==> src/rtl/i2c_transaction_controller.sv <==
// I2C target-side transaction controller: address/ACK sequencing, write capture, read shifting.
// Optional macro I2C_RX_FLOW_EN: NACK a written byte when the sink is not ready.
module i2c_transaction_controller #(
    parameter int unsigned BYTE_CNT_W = 8
) (
    input  logic                  scl,
    input  logic                  rst_n,
    input  logic                  start,
    input  logic                  stop,
    input  logic                  sda,
    input  logic                  address_match,
    input  logic                  read_bit,
    input  logic                  write_bit,
    input  logic [7:0]            tx_data,
    input  logic                  rx_ready,
    output logic                  read_address,
    output logic [3:0]            clock_count,
    output logic                  sda_oe,
    output logic                  sda_out,
    output logic [7:0]            rx_data,
    output logic                  rx_valid,
    output logic                  tx_req,
    output logic                  busy,
    output logic [BYTE_CNT_W-1:0] byte_count
);

    typedef enum logic [2:0] {
        IDLE, ADDR, ADDR_ACK, WR_DATA, WR_ACK, RD_DATA, RD_ACK, WAIT_STOP
    } state_t;

    state_t                state, state_nxt;
    logic [3:0]            count_nxt;
    logic [7:0]            shift, shift_nxt;
    logic [7:0]            rx_data_nxt;
    logic                  rx_valid_nxt, tx_req_nxt;
    logic [BYTE_CNT_W-1:0] bc_nxt, bc_inc;
    logic                  accept_byte;

`ifdef I2C_RX_FLOW_EN
    assign accept_byte = rx_ready;
`else
    logic unused_rx_ready;
    assign unused_rx_ready = rx_ready;
    assign accept_byte     = 1'b1;
`endif

    assign bc_inc       = (byte_count == '1) ? byte_count : byte_count + BYTE_CNT_W'(1);
    assign read_address = (state == ADDR);
    assign busy         = (state != IDLE);

    always_comb begin
        state_nxt    = state;
        count_nxt    = clock_count;
        shift_nxt    = shift;
        rx_data_nxt  = rx_data;
        rx_valid_nxt = 1'b0;
        tx_req_nxt   = 1'b0;
        bc_nxt       = byte_count;
        sda_oe       = 1'b0;
        sda_out      = 1'b1;

        // Pad drive depends on the current state only, so reset releases sda at once
        case (state)
            ADDR_ACK, WR_ACK: begin
                sda_oe  = 1'b1;
                sda_out = 1'b0;
            end
            RD_DATA: begin
                sda_oe  = 1'b1;
                sda_out = shift[3'd7 - clock_count[2:0]];
            end
            default: ;
        endcase

        if (start) begin
            state_nxt = ADDR;
            count_nxt = '0;
            bc_nxt    = '0;
        end else if (stop) begin
            state_nxt = IDLE;
            count_nxt = '0;
        end else begin
            case (state)
                ADDR: begin
                    if (clock_count == 4'd7) begin
                        state_nxt = address_match ? ADDR_ACK : WAIT_STOP;
                        count_nxt = address_match ? 4'd8 : 4'd0;
                    end else begin
                        count_nxt = clock_count + 4'd1;
                    end
                end
                ADDR_ACK: begin
                    count_nxt = '0;
                    if (write_bit) begin
                        state_nxt = WR_DATA;
                    end else if (read_bit) begin
                        state_nxt  = RD_DATA;
                        shift_nxt  = tx_data;
                        tx_req_nxt = 1'b1;
                    end else begin
                        state_nxt = WAIT_STOP;
                    end
                end
                WR_DATA: begin
                    shift_nxt = {shift[6:0], sda};
                    if (clock_count == 4'd7) begin
                        if (accept_byte) begin
                            state_nxt    = WR_ACK;
                            count_nxt    = 4'd8;
                            rx_data_nxt  = {shift[6:0], sda};
                            rx_valid_nxt = 1'b1;
                            bc_nxt       = bc_inc;
                        end else begin
                            state_nxt = WAIT_STOP;
                            count_nxt = '0;
                        end
                    end else begin
                        count_nxt = clock_count + 4'd1;
                    end
                end
                WR_ACK: begin
                    state_nxt = WR_DATA;
                    count_nxt = '0;
                end
                RD_DATA: begin
                    if (clock_count == 4'd7) begin
                        state_nxt = RD_ACK;
                        count_nxt = 4'd8;
                    end else begin
                        count_nxt = clock_count + 4'd1;
                    end
                end
                RD_ACK: begin
                    count_nxt = '0;
                    if (!sda) begin
                        state_nxt  = RD_DATA;
                        shift_nxt  = tx_data;
                        tx_req_nxt = 1'b1;
                        bc_nxt     = bc_inc;
                    end else begin
                        state_nxt = WAIT_STOP;
                    end
                end
                default: ;
            endcase
        end
    end

    always_ff @(posedge scl or negedge rst_n) begin
        if (!rst_n) begin
            state       <= IDLE;
            clock_count <= '0;
            shift       <= '0;
            rx_data     <= '0;
            rx_valid    <= 1'b0;
            tx_req      <= 1'b0;
            byte_count  <= '0;
        end else begin
            state       <= state_nxt;
            clock_count <= count_nxt;
            shift       <= shift_nxt;
            rx_data     <= rx_data_nxt;
            rx_valid    <= rx_valid_nxt;
            tx_req      <= tx_req_nxt;
            byte_count  <= bc_nxt;
        end
    end

endmodule

==> config.mk <==
export PLATFORM = asap7
export DESIGN_NAME = i2c_transaction_controller
export DESIGN_NICKNAME = d
export VERILOG_FILES = /design/src/rtl/i2c_transaction_controller.sv
export SDC_FILE = /design/constraint.sdc
export NUM_CORES = 1
export LEC_CHECK = 0
export BUFFER_PORTS_ARGS = -buffer_cell BUFx2_ASAP7_75t_R
export CORE_MARGIN = 1
export CORE_UTILIZATION = 33
export CORNER = BC
export DETAILED_ROUTE_END_ITERATION = 7
export SLEW_MARGIN = 30
export SYNTH_ARGS = -nofsm -noshare
export SYNTH_HDL_FRONTEND = slang
export SYNTH_SLANG_ARGS = --single-unit
==> constraint.sdc <==
# times in ps, capacitances in fF
create_clock -name scl -period 220 [get_ports scl]
set_input_delay 44 -clock scl [delete_from_list [all_inputs] [get_ports scl]]
set_output_delay 44 -clock scl [all_outputs]
set_load 2 [all_outputs]
---- Yosys cells after proc, flatten, opt, wreduce, memory -nomap -nowiden ----
Index checks and enable logic that the tools add are counted.
storage, ports and cells
  bits in read-only memories .............. 0
  latch bits .............................. 0
  memories ................................ 0
  RAM bits ................................ 0
  register bits after elaboration ......... 33
  word-level logic and storage cells ...... 83
operators by class
  reductions and logical operators ........ 13
  muxes and demuxes ....................... 40
  bitwise gates (word level) .............. 2
  eq/ne operators ......................... 17
  shifts and indexed selects .............. 0
  multipliers ............................. 0
  $lt $le $gt $ge ......................... 1
  divide/modulo/power cells ............... 0
  add/subtract/negate cells ............... 3
operators by type and width
  operator                                                    count
  2-to-1 mux 8 bit                                            8
  case mux 8 bit (3 select lines)                             1
  2-to-1 mux 3 bit                                            7
  2-to-1 mux 4 bit                                            5
  case mux 3 bit (6 select lines)                             1
  case mux 8 bit (2 select lines)                             1
  case mux 4 bit (3 select lines)                             1
  AND reduction 4 bit                                         3
  2-to-1 mux 1 bit                                            11
  == test 3 bit, second input constant                        3
  nonzero test 3 bit                                          3
  adder 8 x 1 -> 8 bit, second input constant                 1
  == test 8 bit, second input constant                        1
  != test 2 bit, second input constant                        4
  != test 4 bit, second input constant                        2
  nonzero test 8 bit                                          1
  == test 3 x 2 -> 1 bit, second input constant               2
  != test 3 bit, second input constant                        2
  AND reduction 6 bit                                         1
  nonzero test 6 bit                                          1
  OR reduction 3 bit                                          2
  adder 4 x 1 -> 4 bit, second input constant                 1
  == test 4 x 3 -> 1 bit, second input constant               1
  less-than comparator 3 x 4 -> 1 bit, second input constant  1
  8 further kinds                                             12

---- Longest topological paths before layout ----
  depth after elaboration ................. 6
  gate-level depth with buffers ........... 8
  depth with buffers taken out ............ 6

---- Least setup slack after synthesis ----
OpenSTA, ideal clock, no wires.
  kind .................................... reg-to-reg
  start ................................... reg clock_count[0]
  end ..................................... reg rx_data[1]
  setup slack ............................. 28.9 ps
  period minus slack after synthesis ...... 191.1 ps
  path buffers ............................ 2
  data required time ...................... 205.3 ps
  arrival ................................. 176.4 ps
  stages on the path, launching flop included .. 8
  cells stage by stage .................... DFFASRHQNx1 -> BUFx6f -> OR3x2 -> OR2x6 -> OR3x2 -> INVx3 -> BUFx6f -> OA21x2
between the ends
  longest elaborated chain between the ends .. 2
RTL lines
  item                           line  RTL
  from (decl)                    17    output logic [3:0] clock_count,
  from (signal assigned)         160   clock_count <= count_nxt;
  == test 4 x 3 -> 1 bit         106   if (clock_count == 4'd7) begin
  AND reduction 4 bit (no line)  n/a
  to (signal assigned)           162   rx_data <= rx_data_nxt;
  to (decl)                      20    output logic [7:0] rx_data,
No other way between the ends.
A chain may end at the register's enable or synchronous reset.

---- Final worst setup path ----
  start ................................... reg clock_count[0]
  end ..................................... out sda_out
between the ends
  longest elaborated chain between the ends .. 4
RTL lines
  item                                    line  RTL
  subtractor 3 bit                        70    sda_out = shift[3'd7 - clock_count[2:0]];
  binary-select mux 1 bit (select 3 bit)  70
  2-to-1 mux 1 bit (not written as such)  70
  case mux 1 bit (2 select lines)         63    case (state)
  to (decl)                               19    output logic sda_out,
No other way between the ends. The select of a mux whose other input is x is not followed.

==> impl_results.html <==
<table>
<tr><th>Metric</th><th>Value</th></tr>
<tr><th colspan="2">Routing</th></tr>
<tr><td>Vias per std cell</td><td>around 6.0</td></tr>
<tr><td>Top sig layer</td><td>M5</td></tr>
<tr><td>Detailed-routed wire length on M3</td><td>264 µm</td></tr>
<tr><td>Via count of the routed design</td><td>about 2200</td></tr>
<tr><td>DRC viols</td><td>0</td></tr>
<tr><td>First-pass detailed-route iteration total</td><td>2</td></tr>
<tr><td>Average wire length per cell after detail routing</td><td>roughly 1.5 µm</td></tr>
<tr><td>Sum of routed wire length over all layers</td><td>563 µm</td></tr>
<tr><td>M2 wire length</td><td>approximately 230 µm</td></tr>
<tr><td>Number of design-rule violations left by the first detailed-router iteration</td><td>46</td></tr>
<tr><td>M4 WL post-DR</td><td>37 µm</td></tr>
<tr><td>Antenna violation net count after detailed routing</td><td>0</td></tr>
<tr><th colspan="2">Clock tree</th></tr>
<tr><td>Register clock-pin slew on the reported worst setup and hold paths</td><td>between 20 and 25 ps</td></tr>
<tr><td>Clock tree sinks</td><td>33</td></tr>
<tr><td>TritonCTS clock tree</td><td>built</td></tr>
<tr><td>Max H-tree Level</td><td>2</td></tr>
<tr><td>Number of buffers inserted for hold repair after clock tree synthesis</td><td>0</td></tr>
<tr><td>Clock latency on the worst-skew pair</td><td>roughly 38 ps</td></tr>
<tr><td>Number of CTS-inserted buffers</td><td>5</td></tr>
<tr><td>Buffer cell driving the clock tree root</td><td>BUFx2_ASAP7_75t_R</td></tr>
<tr><td>Clock buffer depth</td><td>2</td></tr>
<tr><th colspan="2">Critical path</th></tr>
<tr><td>Type of the setup path with the least slack</td><td>flip-flop to primary output</td></tr>
<tr><td>First element of the critical path</td><td>clock_count[0]</td></tr>
<tr><td>Data arrival time of the critical path</td><td>about 190 ps</td></tr>
<tr><td>Required @ worst endpoint</td><td>~180 ps</td></tr>
<tr><td>Reg-to-reg setup timing slack</td><td>6 ps</td></tr>
<tr><td>Peak fanout along the critical path</td><td>8</td></tr>
<tr><td>Endpoint class of the critical path</td><td>primary output</td></tr>
<tr><td>Reg-to-reg endpoint</td><td>rx_data[0]</td></tr>
<tr><td>R2r worst-path depth</td><td>8</td></tr>
<tr><td>Worst r2r src</td><td>clock_count[0]</td></tr>
<tr><td>Kind of launch point of the worst setup path</td><td>flip-flop</td></tr>
<tr><th colspan="2">Floorplanning</th></tr>
<tr><td>Die height</td><td>between 10 and 15 µm</td></tr>
<tr><td>Die Wd</td><td>about 11 µm</td></tr>
<tr><td>Ports placed on the boundary</td><td>43</td></tr>
<tr><td>Placeable Area</td><td>between 80 and 90 µm²</td></tr>
<tr><td>Initial standard-cell utilization of the core</td><td>33.8%</td></tr>
<tr><td>Die area</td><td>around 130 µm²</td></tr>
<tr><td>Std-Cell Rows</td><td>34</td></tr>
<tr><th colspan="2">Outcome</th></tr>
<tr><td>Outcome</td><td>complete, but fails checks</td></tr>
<tr><td>Violated checks</td><td>setup timing</td></tr>
<tr><th colspan="2">Logic synthesis</th></tr>
<tr><td>Synthesized flop and latch total</td><td>33</td></tr>
<tr><td>Number of distinct library cells after synthesis</td><td>30</td></tr>
<tr><td>Post-Syn Area</td><td>just under 30 µm²</td></tr>
<tr><td>Proportion of synthesized chip area in sequential cells</td><td>43.1%</td></tr>
<tr><td>Synthesis warning total</td><td>1</td></tr>
<tr><td>Average cell area after synthesis</td><td>~0.13 µm²</td></tr>
<tr><td>Gate count after technology mapping</td><td>around 220</td></tr>
<tr><th colspan="2">Finish</th></tr>
<tr><td>Area growth from synthesis to final layout</td><td>26.4%</td></tr>
<tr><td>Share of final-layout standard cells stronger than drive strength 1</td><td>around 37%</td></tr>
<tr><td>Count of nets after finishing</td><td>319</td></tr>
<tr><td>Antenna diode instance count</td><td>0</td></tr>
<tr><td>Final non-filler cell total</td><td>around 370</td></tr>
<tr><th colspan="2">Global routing</th></tr>
<tr><td>Via count of the first global-routing pass</td><td>1967</td></tr>
<tr><td>Global-route total usage across every layer</td><td>approximately 5.7%</td></tr>
<tr><td>Remaining global-route overflow</td><td>0</td></tr>
<tr><td>Maximum number of pins on one net before global-route repair</td><td>34</td></tr>
<tr><td>First-pass GRT wire length</td><td>921 µm</td></tr>
<tr><th colspan="2">Place</th></tr>
<tr><td>Total half-perimeter wirelength after legalization and detailed placement</td><td>approximately 430 µm</td></tr>
<tr><td>Routability congestion estimate from global placement</td><td>between 0.5 and 0.6</td></tr>
<tr><td>Number of buffers added on ports</td><td>between 40 and 50</td></tr>
<tr><td>Inst Count DP</td><td>approximately 360</td></tr>
<tr><th colspan="2">STA</th></tr>
<tr><td>Number of hold violations in the final report</td><td>0</td></tr>
<tr><td>Transition time of the tightest slew-check pin</td><td>110 ps</td></tr>
<tr><td>Final critical-path required period</td><td>~240 ps</td></tr>
<tr><td>Setup clock skew after layout</td><td>about 3.4 ps</td></tr>
<tr><td>Minimum setup slack in the final design</td><td>-15.4 ps</td></tr>
<tr><td>Smallest hold slack</td><td>~17 ps</td></tr>
<tr><td>Unrepaired setup endpoints after global routing</td><td>true</td></tr>
<tr><td>Sum of negative setup slack</td><td>-15.4 ps</td></tr>
<tr><td>Setup violations, final</td><td>1</td></tr>
<tr><td>Total count of max-transition violations in the final report</td><td>0</td></tr>
<tr><td>Worst slew margin relative to its limit</td><td>about two thirds</td></tr>
<tr><td>Share of the clock period used by the worst path</td><td>107%</td></tr>
<tr><td>Highest attainable clock frequency</td><td>4250 MHz</td></tr>
<tr><th colspan="2">Pwr</th></tr>
<tr><td>Sum of internal, switching and leakage power</td><td>around 0.52 mW</td></tr>
<tr><td>Maximum resistive drop on vdd</td><td>roughly 3.1 mV</td></tr>
<tr><td>Total leakage power</td><td>19.4 nW</td></tr>
<tr><td>Power density cells</td><td>roughly 14000 nW/µm²</td></tr>
<tr><th colspan="2">Hold path</th></tr>
<tr><td>Path class of the lowest-slack min-delay path</td><td>primary input to flip-flop</td></tr>
<tr><td>Hold-critical path depth</td><td>2</td></tr>
<tr><td>Critical hold path startpoint</td><td>start</td></tr>
<tr><td>End point of the most critical hold path</td><td>byte_count[1]</td></tr>
<tr><th colspan="2">Run</th></tr>
<tr><td>Number of maximum-capacitance constraint violations</td><td>0</td></tr>
</table>
==> synth_stat cells (all sizes together) <==
cell	number	area [µm²]
NOR2	13	1.14
INV	33	1.49
OR5	1	0.117
AND2	5	0.437
OR3	9	0.831
AO21	16	1.40
AND3	11	0.962
XOR2	1	0.160
AO31	1	0.233
BUF	10	0.948
OR4	6	0.627
AO32	1	0.117
TIEHI	1	0.0437
NAND2	23	2.01
OAI21	3	0.350
OA211	13	1.52
AOI21	11	1.28
NOR3	1	0.160
XNOR2	1	0.160
AND4	2	0.204
DFFASRHQN	33	12.5
OR2	7	0.700
OA21	14	1.43
AOI211	1	0.175
==> what timing repair did <==
action	4_1_cts	5_1_grt
pin swaps	3	0
gates resized for setup	3	0
setup buffers	3	1
setup endpoints to repair	3	3
==> worst max-delay path by stage <==
stage	to	slack, ps	depth (start not counted)
floorplan	rx_data[1]	29	7
global placement	rx_data[0]	9	6
detailed placement	rx_data[0]	9	6
CTS	sda_out	-16	7
global route	sda_out	-24	7
finish	sda_out	-15	7
==> cell type report <==
cell class | count | area (µm²)
Fill cell | 453 | 49.1
Sequential cell | 33 | 12.5
Tap cell | 68 | 1.98
Clock buffer | 7 | 0.612
Inverter | 33 | 1.49
Clock inverter | 1 | 0.0729
Timing Repair Buffer | 56 | 4.43
Tie cell | 33 | 1.44
Multi-Input combinational cell | 140 | 14.1
==> per-layer routing <==
layer  track usage (%)  vias to the layer above
M4                1.66                       32
M5                2.25                        0
M2                13.7                     1235
M1                   -                      860
M7                   0                        -
M6                   0                        0
M3                10.2                       96
==> cell usage in the layout, fill, tap and decap left out <==
master                    n
NOR2x1_ASAP7_75t_R       13
AND2x4_ASAP7_75t_R        2
OR3x2_ASAP7_75t_R         3
TIEHIx1_ASAP7_75t_R      33
INVx1_ASAP7_75t_R        31
AND3x1_ASAP7_75t_R       11
BUFx6f_ASAP7_75t_R        2
AND4x1_ASAP7_75t_R        2
AO32x1_ASAP7_75t_R        1
OR2x6_ASAP7_75t_R         1
BUFx3_ASAP7_75t_R        14
NAND2x1_ASAP7_75t_R      23
OR4x1_ASAP7_75t_R         5
AO31x2_ASAP7_75t_R        1
AOI21x1_ASAP7_75t_R      11
BUFx8_ASAP7_75t_R         1
NOR3x1_ASAP7_75t_R        1
OR2x2_ASAP7_75t_R         6
XNOR2x2_ASAP7_75t_R       1
BUFx2_ASAP7_75t_R        46
DFFASRHQNx1_ASAP7_75t_R  33
OR4x2_ASAP7_75t_R         1
OR3x1_ASAP7_75t_R         6
XOR2x2_ASAP7_75t_R        1
OR5x1_ASAP7_75t_R         1
INVx2_ASAP7_75t_R         1
OA21x2_ASAP7_75t_R       14
OAI21x1_ASAP7_75t_R       3
AO21x1_ASAP7_75t_R       16
INVx3_ASAP7_75t_R         2
OA211x2_ASAP7_75t_R      13
AOI211x1_ASAP7_75t_R      1
AND2x2_ASAP7_75t_R        3
==> registers in the layout (all words and copies together), names as in the netlist <==
name,count
rx_data,8
rx_valid,1
state,3
byte_count,8
shift,8
clock_count,4
tx_req,1
==> metrics by stage <==
step	utilization, %	setup WS [ps]	instance area, µm²
global route	42.8	-24.3	36.7
detailed placement	41.3	8.62	35.4
global placement	41.3	9.27	35.4
finish	42.8	-15.4	36.7
floorplan	-	28.9	30.4
CTS	42.6	-16.5	36.5
==> power breakdown <==
group          switching, mW  leakage [nW]  total [mW]  internal [mW]
Sequential            0.0286          3.62       0.224          0.195
Clock                 0.0771         0.462       0.136         0.0591
Combinational         0.0780          15.3       0.156         0.0777
Total                  0.184          19.4       0.516          0.332
==> cell families after synthesis <==
logic type,Yosys count,synth area share [%]
and+or+nand+nor,78,24.8
AOI/OAI and AO/OA,60,22.4
xor gates and xnor gates,2,1.11
buffers and inverters,43,8.40
other,1,0.151
DFF,33,43.1
==> critical path, cell delays in order (launching register included) <==
cell	delay (ps)
DFFASRHQNx1_ASAP7_75t_R	45
BUFx6f_ASAP7_75t_R	18
AND2x4_ASAP7_75t_R	15
AO21x1_ASAP7_75t_R	15
OR3x1_ASAP7_75t_R	20
AND4x1_ASAP7_75t_R	14
AOI21x1_ASAP7_75t_R	10
BUFx3_ASAP7_75t_R	14
(Power assumes the default switching activity.)
